## src/rtl/serial_sub_pkg.sv

```systemverilog
// Shared definitions for the bit-serial subtractor: FSM state encoding and default width.
package serial_sub_pkg;

    localparam int W_DEFAULT = 8;

    typedef enum logic [1:0] {
        ST_IDLE = 2'd0,
        ST_RUN  = 2'd1,
        ST_DONE = 2'd2
    } state_e;

endpackage

```

## src/rtl/full_sub_bit.sv

```systemverilog
// One-bit full subtractor cell: d = a - b - bin, with borrow out.
module full_sub_bit (
    input  logic a_i,
    input  logic b_i,
    input  logic bin_i,
    output logic d_o,
    output logic bout_o
);

    assign d_o    = a_i ^ b_i ^ bin_i;
    assign bout_o = (~a_i & b_i) | (~(a_i ^ b_i) & bin_i);

endmodule

```

## src/rtl/serial_sub.sv

```systemverilog
// Bit-serial W-bit subtractor D = A - B, LSB first, one bit per clock through a single
// full-subtractor cell, started by a start pulse and finished with a one-cycle done pulse.
module serial_sub
    import serial_sub_pkg::*;
#(
    parameter int W  = W_DEFAULT,
    parameter int CW = $clog2(W) + 1
) (
    input  logic         clk,
    input  logic         rst,
    input  logic         start,
    input  logic [W-1:0] A,
    input  logic [W-1:0] B,
    output logic         busy,
    output logic         done,
    output logic [W-1:0] qD,
    output logic         qBout
);

    state_e          state_q, state_d;
    logic [W-1:0]    sa_q, sa_d;
    logic [W-1:0]    sb_q, sb_d;
    // Upper W-1 result bits collected so far; the newest bit joins at the top.
    logic [W-2:0]    sr_q, sr_d;
    logic            borrow_q, borrow_d;
    logic [CW-1:0]   cnt_q, cnt_d;
    logic [W-1:0]    qd_q, qd_d;
    logic            qbout_q, qbout_d;
    logic            busy_q, busy_d;
    logic            done_q, done_d;

    logic            d_s;
    logic            bout_s;
    logic [W-1:0]    sr_ext_s;

    full_sub_bit u_cell (
        .a_i    (sa_q[0]),
        .b_i    (sb_q[0]),
        .bin_i  (borrow_q),
        .d_o    (d_s),
        .bout_o (bout_s)
    );

    assign sr_ext_s = {d_s, sr_q};

    // Next-state, datapath and output-register update logic.
    always_comb begin
        state_d  = state_q;
        sa_d     = sa_q;
        sb_d     = sb_q;
        sr_d     = sr_q;
        borrow_d = borrow_q;
        cnt_d    = cnt_q;
        qd_d     = qd_q;
        qbout_d  = qbout_q;

        case (state_q)
            ST_IDLE: begin
                if (start) begin
                    sa_d     = A;
                    sb_d     = B;
                    borrow_d = 1'b0;
                    cnt_d    = {CW{1'b0}};
                    state_d  = ST_RUN;
                end else begin
                    state_d  = ST_IDLE;
                end
            end
            ST_RUN: begin
                sa_d     = {1'b0, sa_q[W-1:1]};
                sb_d     = {1'b0, sb_q[W-1:1]};
                sr_d     = sr_ext_s[W-1:1];
                borrow_d = bout_s;
                cnt_d    = cnt_q + {{(CW-1){1'b0}}, 1'b1};
                if (cnt_q == CW'(W - 1)) begin
                    qd_d    = sr_ext_s;
                    qbout_d = bout_s;
                    state_d = ST_DONE;
                end else begin
                    state_d = ST_RUN;
                end
            end
            ST_DONE: begin
                state_d = ST_IDLE;
            end
            default: begin
                state_d = ST_IDLE;
            end
        endcase

        // Status flags are registered decodes of the state being entered.
        busy_d = (state_d != ST_IDLE);
        done_d = (state_d == ST_DONE);
    end

    // State, datapath and output registers with asynchronous clear.
    always_ff @(posedge clk or posedge rst) begin
        if (rst) begin
            state_q  <= ST_IDLE;
            sa_q     <= {W{1'b0}};
            sb_q     <= {W{1'b0}};
            sr_q     <= {(W-1){1'b0}};
            borrow_q <= 1'b0;
            cnt_q    <= {CW{1'b0}};
            qd_q     <= {W{1'b0}};
            qbout_q  <= 1'b0;
            busy_q   <= 1'b0;
            done_q   <= 1'b0;
        end else begin
            state_q  <= state_d;
            sa_q     <= sa_d;
            sb_q     <= sb_d;
            sr_q     <= sr_d;
            borrow_q <= borrow_d;
            cnt_q    <= cnt_d;
            qd_q     <= qd_d;
            qbout_q  <= qbout_d;
            busy_q   <= busy_d;
            done_q   <= done_d;
        end
    end

    assign busy  = busy_q;
    assign done  = done_q;
    assign qD    = qd_q;
    assign qBout = qbout_q;

endmodule

```

## config.mk

```make
export PLATFORM = asap7
export DESIGN_NAME = serial_sub
export DESIGN_NICKNAME = d
export VERILOG_FILES = /design/src/rtl/serial_sub_pkg.sv /design/src/rtl/full_sub_bit.sv /design/src/rtl/serial_sub.sv
export SDC_FILE = /design/constraint.sdc
export NUM_CORES = 1
export LEC_CHECK = 0
export BUFFER_PORTS_ARGS = -buffer_cell BUFx4_ASAP7_75t_R
export CAP_MARGIN = 20
export CORE_MARGIN = 1
export CORE_UTILIZATION = 57
export CORNER = WC
export DETAILED_ROUTE_END_ITERATION = 12
export GPL_ROUTABILITY_DRIVEN = 1
export GPL_TIMING_DRIVEN = 0
export PLACE_DENSITY = 0.77
export SYNTH_ARGS = -nofsm -noshare
export SYNTH_HDL_FRONTEND = slang
export SYNTH_HIERARCHICAL = 1
export SYNTH_MINIMUM_KEEP_SIZE = 0
export SYNTH_SLANG_ARGS = --single-unit
```

## constraint.sdc

```tcl
# times in ps, capacitances in fF
create_clock -name clk -period 480 [get_ports clk]
set_clock_uncertainty 10 [all_clocks]
set_input_delay 48 -clock clk [delete_from_list [all_inputs] [get_ports clk]]
set_output_delay 48 -clock clk [all_outputs]
set_load 0.5 [all_outputs]
```

======== Yosys cells after proc, flatten, opt, wreduce, memory -nomap -nowiden ========
Cells that the tools add are included.
storage, ports and cells
  bits in registers ....................... 41
  bits of input ports ..................... 19
  output and inout bits ................... 11
operators by class
  $add $sub $neg .......................... 1
  equal/unequal tests ..................... 4
  muxes and demuxes ....................... 11
  bitwise operators ....................... 7
  reduce and logical (&&, ||, !) cells .... 5
operators with widths
  operator                                              count
  case mux 8 bit (2 select lines)                       2
  two-way mux 8 bit                                     2
  case mux 4 bit (2 select lines)                       1
  adder 4 x 1 -> 4 bit (second input constant)          1
  equality test 4 x 3 -> 1 bit (second input constant)  1
  two-way mux 4 bit                                     1
  case mux 2 bit (2 select lines)                       1
  AND reduction 2 bit                                   2
  nonzero test 2 bit                                    2
  AND 1 bit                                             2
  equality test 2 x 1 -> 1 bit (second input constant)  1
  equality test 2 bit (second input constant)           1
  logical NOT 2 bit                                     1
  two-way mux 1 bit                                     2
  two-way mux 2 bit                                     1
  != test 2 bit (second input constant)                 1
  inverter 1 bit                                        2
  case mux 1 bit (2 select lines)                       1
  XOR 1 bit                                             2
  OR 1 bit                                              1

======== Depth between registers and ports, before layout ========
Gate-level depths: netlist of run 1.
  depth after elaboration ................. 5
  gate-level depth with buffers ........... 6

======== Modules after synthesis ========
Netlist of run 1, hierarchy kept.
by module, submodules not included
  module        instances  cells each  area each (µm²)  seq. area each (µm²)
  serial_sub    1          188         28.198           15.163
  full_sub_bit  1          3           0.350            0.000

======== Least setup slack after synthesis of run 1 ========
No wires, ideal clock.
  kind .................................... flip-flop to flip-flop
  from .................................... register cnt_q[0]
  to ...................................... register cnt_q[3]
  library setup time ...................... 33.4 ps
  arrival ................................. 344.0 ps
  path slack .............................. 92.6 ps
  cell stages (with the launch flop) ...... 7
  path buffers ............................ 2
  cell sequence ........................... DFFASRHQNx1 BUFx6f OR3x1 OR4x1 BUFx6f OA211x2 INVx2
between the ends
  cells in the longest elaborated chain, start to end .. 2
ends and longest elaborated chain
  what                             line               text
  start, declared                  serial_sub.sv:26   logic [CW-1:0] cnt_q, cnt_d;
  start signal, assigned           serial_sub.sv:104  cnt_q <= {CW{1'b0}};
  start signal, assigned           serial_sub.sv:115  cnt_q <= cnt_d;
  adder 4 x 1 -> 4 bit             serial_sub.sv:74   cnt_d = cnt_q + {{(CW-1){1'b0}}, 1'b1};
  case mux 4 bit (2 select lines)  serial_sub.sv:57   case (state_q)
Every way passes these cells.
A chain may end at the register's enable or synchronous reset.

======== Worst setup path in the final report of run 1 ========
  from .................................... register state_q[0]
  to ...................................... register sb_q[3]
between the ends
  cells in the longest elaborated chain, start to end .. 3
  elaborated cells between the ends (all ways) .. 6
  those cells by class .................... eq/ne (2); mux (1); reduce/logical (3)
ends and longest elaborated chain
  what                                                                  line               text
  start, declared                                                       serial_sub.sv:20   state_e state_q, state_d;
  start signal, assigned                                                serial_sub.sv:110  state_q <= state_d;
  equality test 2 x 1 -> 1 bit or logical NOT 2 bit (tied branches)     serial_sub.sv:57
  nonzero test 2 bit (no source line) or != test 2 bit (tied branches)  --
  AND reduction 2 bit (no source line)                                  --
  end signal, assigned                                                  serial_sub.sv:101  sb_q <= {W{1'b0}};
  end, declared                                                         serial_sub.sv:22   logic [W-1:0] sb_q, sb_d;
Several ways; a longest one is shown, not always the timed one.

==> flow_summary.toml, run 1 <==
[outcome]
run_status = "complete, no violations"

[cells_and_area]
n_fill_cell = 238
area_growth_pct = 26.1
antenna_cells = 0
nets = 290
utilization = 0.760
drive_above_1_share = 0.330

[hold_path]
min_from = "B[7]"
min_to = "sb_q[7]"
hold_depth = 3
hold_path.class = "input pin to register"

[logic_synthesis]
synth.distinct_cells = 25
yosysSeqAreaShare = 0.531
syn-cell-area_um2 = 28.5
avgSynthCellArea_um2 = 0.149
synthCells = 191
ys_seq_elements = 40
yosysWarnings = 33

[floorplanning]
start_util = 0.602
ios = 30
rows = 25
die_w_um = 9.08
die_h_um = 9.08
die_area_um2 = 82.4
fp.coreArea_um2 = 47.4

[timing]
setup_tns_ps = 0
min_period_over_period = 0.909
setup_viol = 0
rsz0062_at_grt = "false"
final_max_slew_viol_count = 0
hold_viol_final = 0
slew_headroom = 0.537
hold_ws_ps = 11.9
worst_pin_slew_ps = 148
max_freq_ghz = 2.29
fin_crit_ps = 436

[clock_tree]
cts_buffer_depth = 2
cts_tree = "done"
cts_setup_buffers = 0
insertion_delay_ps = 79
h-tree-depth = 2
numClockSinks = 40
clk_pin_slew_ps = 53
cts-root-buf = "BUFx2"
postCtsResizedCells = 0
cts_buffers = 5

[drt]
drc = 0
ant_nets = 0
drtIter0Drc = 21
viasPerCell = 6.17
routed_wl_um = 483
first_pass_iters = 2
vias = 1975
wire_per_inst_um = 1.51

[worst_setup_path]
r2r_cells = 6
end_kind = "register"
path_max_fanout = 10
crit_slowest_cell = "DFFASRHQNx1"
worstSetupStartpointType = "register"
max_stage_delay_ps = 113
r2r_start = "state_q[0]"
path_cells = "INVx3 > OAI21x1 > INVx2 > BUFx3 > OA211x2 > AOI21x1"
crit_family = "compound AO/OA/AOI/OAI gates"
path_buf_inv = 3
required_ps = 518
critical_path_arrival_ps = 474
critPathKind = "register to register"
reg2reg_setup_slack_ps = 44
r2r_end = "sb_q[3]"

[job]
maxCapViolCount = 0

[grt]
grt_pass1_vias = 1887
grt_pass1_wl_um = 808
overflow = 0
grt_max_degree = 21
track_usage = 0.0793

[pwr]
ir_worst_vdd_mv = 2.39
power_leakage_nw = 322
powerDensity_nw_per_um2 = 11200

[placement]
portBuffers = 29
place.gp.congestion = 0.525
hpwlAfterDp_um = 356
[routing by layer]
layer	vias up	GRT usage	part of all wire	routed length, µm
M6	0	0	0	0
M5	0	0.0287	0.033	16
M4	20	0.0300	0.12	58
M2	1087	0.173	0.36	172
M7	-	0	0	0
M3	130	0.157	0.49	235
M1	738	-	-	-
[cell usage after synthesis]
master | count | area share
AND2x2 | 9 | 0.028
AND3x1 | 8 | 0.025
AO21x1 | 5 | 0.015
AO32x1 | 1 | 0.0041
AOI21x1 | 27 | 0.11
BUFx2 | 7 | 0.018
BUFx3 | 1 | 0.0031
BUFx4f | 1 | 0.0041
BUFx6f | 3 | 0.015
DFFASRHQNx1 | 40 | 0.53
FAx1 | 1 | 0.0072
INVx1 | 33 | 0.051
INVx2 | 2 | 0.0041
INVx3 | 3 | 0.0077
INVx5 | 1 | 0.0036
NAND2x1 | 2 | 0.0061
NOR2x1 | 1 | 0.0031
NOR3x1 | 1 | 0.0056
OA211x2 | 15 | 0.061
OA21x2 | 4 | 0.014
OAI21x1 | 4 | 0.016
OR2x2 | 2 | 0.0061
OR3x1 | 17 | 0.052
OR4x1 | 2 | 0.0072
TIEHIx1 | 1 | 0.0015
[worst register-to-register path, delay by kind of cell (launching register included)]
| kind | cells | stage delay, ps |
|---|---|---|
| buffers and inverters | 3 | 118 |
| AOI/OAI and AO/OA | 3 | 165 |
| DFF | 1 | 113 |
[state kept, by name, summed over array words and instances, names as in the netlist]
register and count:
qBout 1, sb_q 8, sa_q 8, sr_q 7, busy 1, done 1, borrow_q 1, cnt_q 4
state_q 1, qD 8
[worst max path at each step]
stage / end / start / cells past startpoint / slack, ps
after floorplan: cnt_q[3] / cnt_q[0] / 6 / 93
after global placement: sa_q[3] / state_q[0] / 6 / 55
after detailed placement: sb_q[3] / state_q[0] / 6 / 55
after CTS: sb_q[3] / state_q[0] / 6 / 45
after global routing: sb_q[3] / state_q[0] / 6 / 33
final: sb_q[3] / state_q[0] / 6 / 44
[layout make-up]
| type | instances | area (µm²) | area share |
|---|---|---|---|
| flip-flops and latches | 40 | 15.2 | 0.421 |
| multi-input cells | 99 | 10.3 | 0.286 |
| repair buffers | 33 | 3.57 | 0.0992 |
| inverters | 39 | 1.90 | 0.0526 |
| tie cells | 40 | 1.75 | 0.0486 |
| well taps | 50 | 1.46 | 0.0405 |
| plain buffers | 12 | 1.15 | 0.0320 |
| clock buffers | 7 | 0.714 | 0.0198 |
[stage by stage]
stage          cell area (µm²)  worst slack, ps  cells  power, mW
3_5_place_dp              35.2             55.4    311      0.362
4_1_cts                   36.0             45.0    320      0.403
6_report                  36.0             43.6    320      0.402
3_3_place_gp              34.7             54.8    309      0.358
5_1_grt                   36.0             33.4    320      0.418
2_1_floorplan             30.3             92.6    230      0.323
[logic make-up (layout without fill, tap and decap cells)]
kind of cell	count (synthesis)	after routing	synth area share
AO/OA/AOI/OAI	56	56	0.222
adder cells (fa/ha/maj)	1	1	0.00715
buffers and inverters	51	91	0.106
flip-flops	40	40	0.531
other	1	40	0.00153
AND/OR/NAND/NOR	42	42	0.132
[power by group]
| group | internal, mW | total (mW) | switching [mW] |
|---|---|---|---|
| Sequential | 0.133 | 0.159 | 0.0261 |
| Clock | 0.0193 | 0.0426 | 0.0233 |
| Combinational | 0.110 | 0.200 | 0.0902 |
| Total | 0.262 | 0.402 | 0.140 |
[what timing repair did]
item	CTS	global route
hold buffers	2	0
hold endpoints to repair	3	0
setup endpoints to repair	0	0
[layout by cell type (no fill, tap or decap), types with 4 or more instances in the layout]
cell	count
AO21x1	5
OA211x2	15
OA21x2	4
TIEHIx1	40
OR3x1	17
DFFASRHQNx1	40
AOI21x1	27
OAI21x1	4
BUFx4	29
AND3x1	8
BUFx2	14
INVx1	32
AND2x2	9
Power figures use the tool's default switching activity.
==> inputs of run 2 (changes only) <==
--- a/config.mk
+++ b/config.mk
@@ -13,7 +13,7 @@
 export DETAILED_ROUTE_END_ITERATION = 12
 export GPL_ROUTABILITY_DRIVEN = 1
 export GPL_TIMING_DRIVEN = 0
-export PLACE_DENSITY = 0.77
+export PLACE_DENSITY = 0.87
 export SYNTH_ARGS = -nofsm -noshare
 export SYNTH_HDL_FRONTEND = slang
 export SYNTH_HIERARCHICAL = 1
==> run 2 against run 1 <==
Clock power shrank 5.9%. Core utilization shrank 0.34 points. Power shrank 0.44%. Largest power group unchanged. Routed wire length is the same. Non-clock buffer count is the same. Highest routed layer unchanged. Global-route usage grew 0.061 points. Sequential share of layout area grew 0.19 points. Final area shrank 0.45%. Fmax shrank 1.5%.
==> flow_summary.toml, run 2 (synthesized netlist as in run 1, its figures left out) <==
[placement]
place.gp.congestion = 0.488
portBuffers = 29
hpwlAfterDp_um = 367
place_ws_ps = 49.7

[drt]
drc = 0
vias = 1949
drtIter0Drc = 44
routed_wl_um = 483
ant_nets = 0
first_pass_iters = 2
wire_per_inst_um = 1.51
viasPerCell = 6.09

[worst_setup_path]
path_cells = "INVx3 > OAI21x1 > INVx2 > BUFx3 > OA211x2 > AOI21x1"
required_ps = 515
critical_path_arrival_ps = 478
critPathKind = "register to register"
end_kind = "register"
max_stage_delay_ps = 114
worstSetupStartpointType = "register"
r2r_cells = 6
path_max_fanout = 10
crit_slowest_cell = "DFFASRHQNx1"

[clock_tree]
cts_buffer_depth = 2
cts_buffers = 5
cts_tree = "done"
postCtsResizedCells = 0
h-tree-depth = 2
cts-root-buf = "BUFx2"
numClockSinks = 40
clk_pin_slew_ps = 54
insertion_delay_ps = 78
cts_setup_buffers = 0

[timing]
max_freq_ghz = 2.26
min_period_over_period = 0.923
fin_crit_ps = 443
slew_headroom = 0.527
hold_viol_final = 0
rsz0062_at_grt = "false"
fin_ws_ps = 37.0
setup_tns_ps = 0
setup_viol = 0
worst_pin_slew_ps = 151
final_max_slew_viol_count = 0

[grt]
grt_pass1_wl_um = 825
overflow = 0
grt_pass1_vias = 1886
track_usage = 0.0799
grt_max_degree = 18

[cells_and_area]
drive_above_1_share = 0.330
nets = 290
final_cell_mix = "40 x DFFASRHQNx1, 40 x TIEHIx1, 32 x INVx1"
antenna_cells = 0
area_growth_pct = 25.6
utilization = 0.757

[floorplanning]
start_util = 0.602
fp.coreArea_um2 = 47.4
die_h_um = 9.08
ios = 30
rows = 25
die_area_um2 = 82.4
die_w_um = 9.08

[hold_path]
hold_depth = 3
hold_path.class = "input pin to register"

[pwr]
powerDensity_nw_per_um2 = 11200
ir_worst_vdd_mv = 2.70
power_leakage_nw = 318

[outcome]
run_status = "complete, no violations"

[job]
maxCapViolCount = 0
[run 2: worst paths after layout]
path | startpoint | to | slack, ps
max | state_q[0] | sa_q[3] | 37
min | B[7] | sb_q[7] | 12
max reg2reg | state_q[0] | sa_q[3] | 37
min reg2reg | sb_q[1] | sb_q[1] | 72
max in group asynchronous | rst | sa_q[0] | 330
min in group asynchronous | rst | sr_q[0] | 30
[run 2: area by class of cell]
cell class	count	area (µm²)
multi-input cells	99	10.3
flip-flops and latches	40	15.2
well taps	50	1.46
tie cells	40	1.75
fillers	226	11.5
repair buffers	33	3.48
plain buffers	12	1.15
inverters	39	1.90
clock buffers	7	0.642
[run 2: per-stage QoR]
stage	cells	instance area, µm²	power [mW]	hold slack [ps]
finish	320	35.9	0.400	12.2
global route	320	35.9	0.415	6.12
CTS	319	35.8	0.401	0.801
detailed placement	311	35.1	0.363	73.1
global placement	309	34.7	0.357	72.4
floorplan	230	30.3	0.323	65.1
[run 2: power breakdown]
part | switching (mW) | total [mW] | internal [mW]
sequential | 0.0264 | 0.159 | 0.133
combinational | 0.0906 | 0.201 | 0.110
clock | 0.0234 | 0.0401 | 0.0168
[run 2: layer usage]
| layer | share of wire | wire, µm | up-vias | global-route usage |
|---|---|---|---|---|
| M1 | - | - | 738 | - |
| M2 | 0.34 | 163 | 1078 | 0.170 |
| M3 | 0.52 | 249 | 117 | 0.165 |
| M4 | 0.12 | 57 | 16 | 0.0336 |
| M5 | 0.027 | 13 | 0 | 0.0206 |
| M6 | 0 | 0 | 0 | 0 |
| M7 | 0 | 0 | - | 0 |
[run 2: repair_timing]
action                                  in CTS  in global routing
endpoints found under the setup margin       0                  0
endpoints found under the hold margin        9                  9
hold buffers                                 1                  1
[run 2: critical path, delay by kind of cell, from the launching register on]
family | cells | cell delay [ps]
flops | 1 | 114
compound gates | 3 | 164
buf+inv | 3 | 119
==> inputs of run 3 (changes only) <==
--- a/config.mk
+++ b/config.mk
@@ -13,7 +13,7 @@
 export DETAILED_ROUTE_END_ITERATION = 12
 export GPL_ROUTABILITY_DRIVEN = 1
 export GPL_TIMING_DRIVEN = 0
-export PLACE_DENSITY = 0.87
+export PLACE_DENSITY = 0.92
 export SYNTH_ARGS = -nofsm -noshare
 export SYNTH_HDL_FRONTEND = slang
 export SYNTH_HIERARCHICAL = 1
==> run 3 against run 2 <==
Critical endpoint unchanged. Routed wire length down 1.4%. Via count about the same. Sequential share of layout area about the same. Register-to-register slack about the same. Core utilization up 0.062 points.
==> flow_summary.toml, run 3 (synthesized netlist as in run 1, its figures left out) <==
[cells_and_area]
nets = 290
area_growth_pct = 25.7
utilization = 0.757
drive_above_1_share = 0.330
stdcell_count = 320
final_cell_mix = "40 x DFFASRHQNx1, 40 x TIEHIx1, 32 x INVx1"
antenna_cells = 0

[worst_setup_path]
r2r_cells = 6
r2r_start = "state_q[0]"
critPathKind = "register to register"
critical_path_arrival_ps = 477
worstSetupStartpointType = "register"
reg2reg_setup_slack_ps = 38
end_kind = "register"
required_ps = 515
path_max_fanout = 10
r2r_end = "sa_q[3]"

[drt]
first_pass_iters = 3
ant_nets = 0
viasPerCell = 6.09
drtIter0Drc = 23
routed_wl_um = 476
drc = 0
wire_per_inst_um = 1.49
vias = 1950

[floorplanning]
die_area_um2 = 82.4
rows = 25
die_w_um = 9.08
fp.coreArea_um2 = 47.4
die_h_um = 9.08
ios = 30
start_util = 0.602

[outcome]
run_status = "complete, no violations"

[clock_tree]
clk_pin_slew_ps = 55
cts_tree = "done"
numClockSinks = 40
cts-root-buf = "BUFx2"
cts_buffers = 5
cts_buffer_depth = 2
insertion_delay_ps = 80
h-tree-depth = 2

[pwr]
ir_worst_vdd_mv = 2.53
power_mw = 0.400
power_leakage_nw = 319
powerDensity_nw_per_um2 = 11100

[grt]
grt_pass1_vias = 1808
grt_pass1_wl_um = 800
track_usage = 0.0788
grt_max_degree = 21
overflow = 0

[timing]
hold_viol_final = 0
rsz0062_at_grt = "false"
fin_crit_ps = 442
worst_pin_slew_ps = 151
max_freq_ghz = 2.26
setup_tns_ps = 0
slew_headroom = 0.527
min_period_over_period = 0.921
final_max_slew_viol_count = 0
setup_viol = 0
hold_ws_ps = 9.43

[hold_path]
min_from = "A[7]"
hold_depth = 3
min_to = "sa_q[7]"
hold_path.class = "input pin to register"

[placement]
hpwlAfterDp_um = 362
portBuffers = 29
place.gp.congestion = 0.491
dpl.cell_count = 311

[job]
maxCapViolCount = 0
==> run 3: cell count changes in the layout (fill, tap and decap cells not counted) <==
cell / previous run / this run
BUFx12: 1 / 0
BUFx12f: 0 / 1
==> run 3: through the flow <==
stage,setup WS [ps],instance area (µm²)
floorplan,92.6,30.3
global placement,57.2,34.7
detailed placement,54.7,35.1
CTS,44.3,35.9
global route,22.8,35.9
finish,38.1,35.9
==> run 3: area by class of cell <==
type | count | area [µm²]
Inverter | 39 | 1.90
Clock buffer | 7 | 0.642
Fill cell | 243 | 11.5
Timing Repair Buffer | 33 | 3.51
Tap cell | 50 | 1.46
Sequential cell | 40 | 15.2
Tie cell | 40 | 1.75
Buffer | 12 | 1.15
Multi-Input combinational cell | 99 | 10.3
==> run 3: worst max-delay path by stage <==
stage	depth (start not counted)	to	from
2_1_floorplan	6	cnt_q[3]	cnt_q[0]
3_3_place_gp	6	sa_q[3]	state_q[0]
3_5_place_dp	6	sa_q[4]	state_q[0]
4_1_cts	6	sa_q[3]	state_q[0]
5_1_grt	6	sa_q[3]	state_q[0]
6_report	6	sa_q[3]	state_q[0]
==> run 3: layer usage <==
layer,global-route usage,up-vias,wire length [µm]
M5,0.0330,0,18
M1,-,739,-
M3,0.162,141,250
M4,0.0300,17,55
M6,0,0,0
M2,0.161,1053,151
M7,0,-,0
==> run 3: timing repair <==
| item | 4_1_cts | 5_1_grt |
|---|---|---|
| hold endpoints to repair | 7 | 0 |
| hold buffers | 2 | 0 |
| gates resized for setup | 0 | 0 |
| setup buffers | 0 | 0 |
==> run 3: report_power, final <==
| part | leakage, nW | switching (mW) | internal (mW) |
|---|---|---|---|
| Sequential | 99.1 | 0.0267 | 0.133 |
| Combinational | 210 | 0.0901 | 0.110 |
| Clock | 9.90 | 0.0231 | 0.0167 |
==> run 3: worst max-delay path: stages (launching register included) <==
cell	delay [ps]
DFFASRHQNx1	114
INVx3	35
OAI21x1	81
INVx2	36
BUFx3	45
OA211x2	62
AOI21x1	21
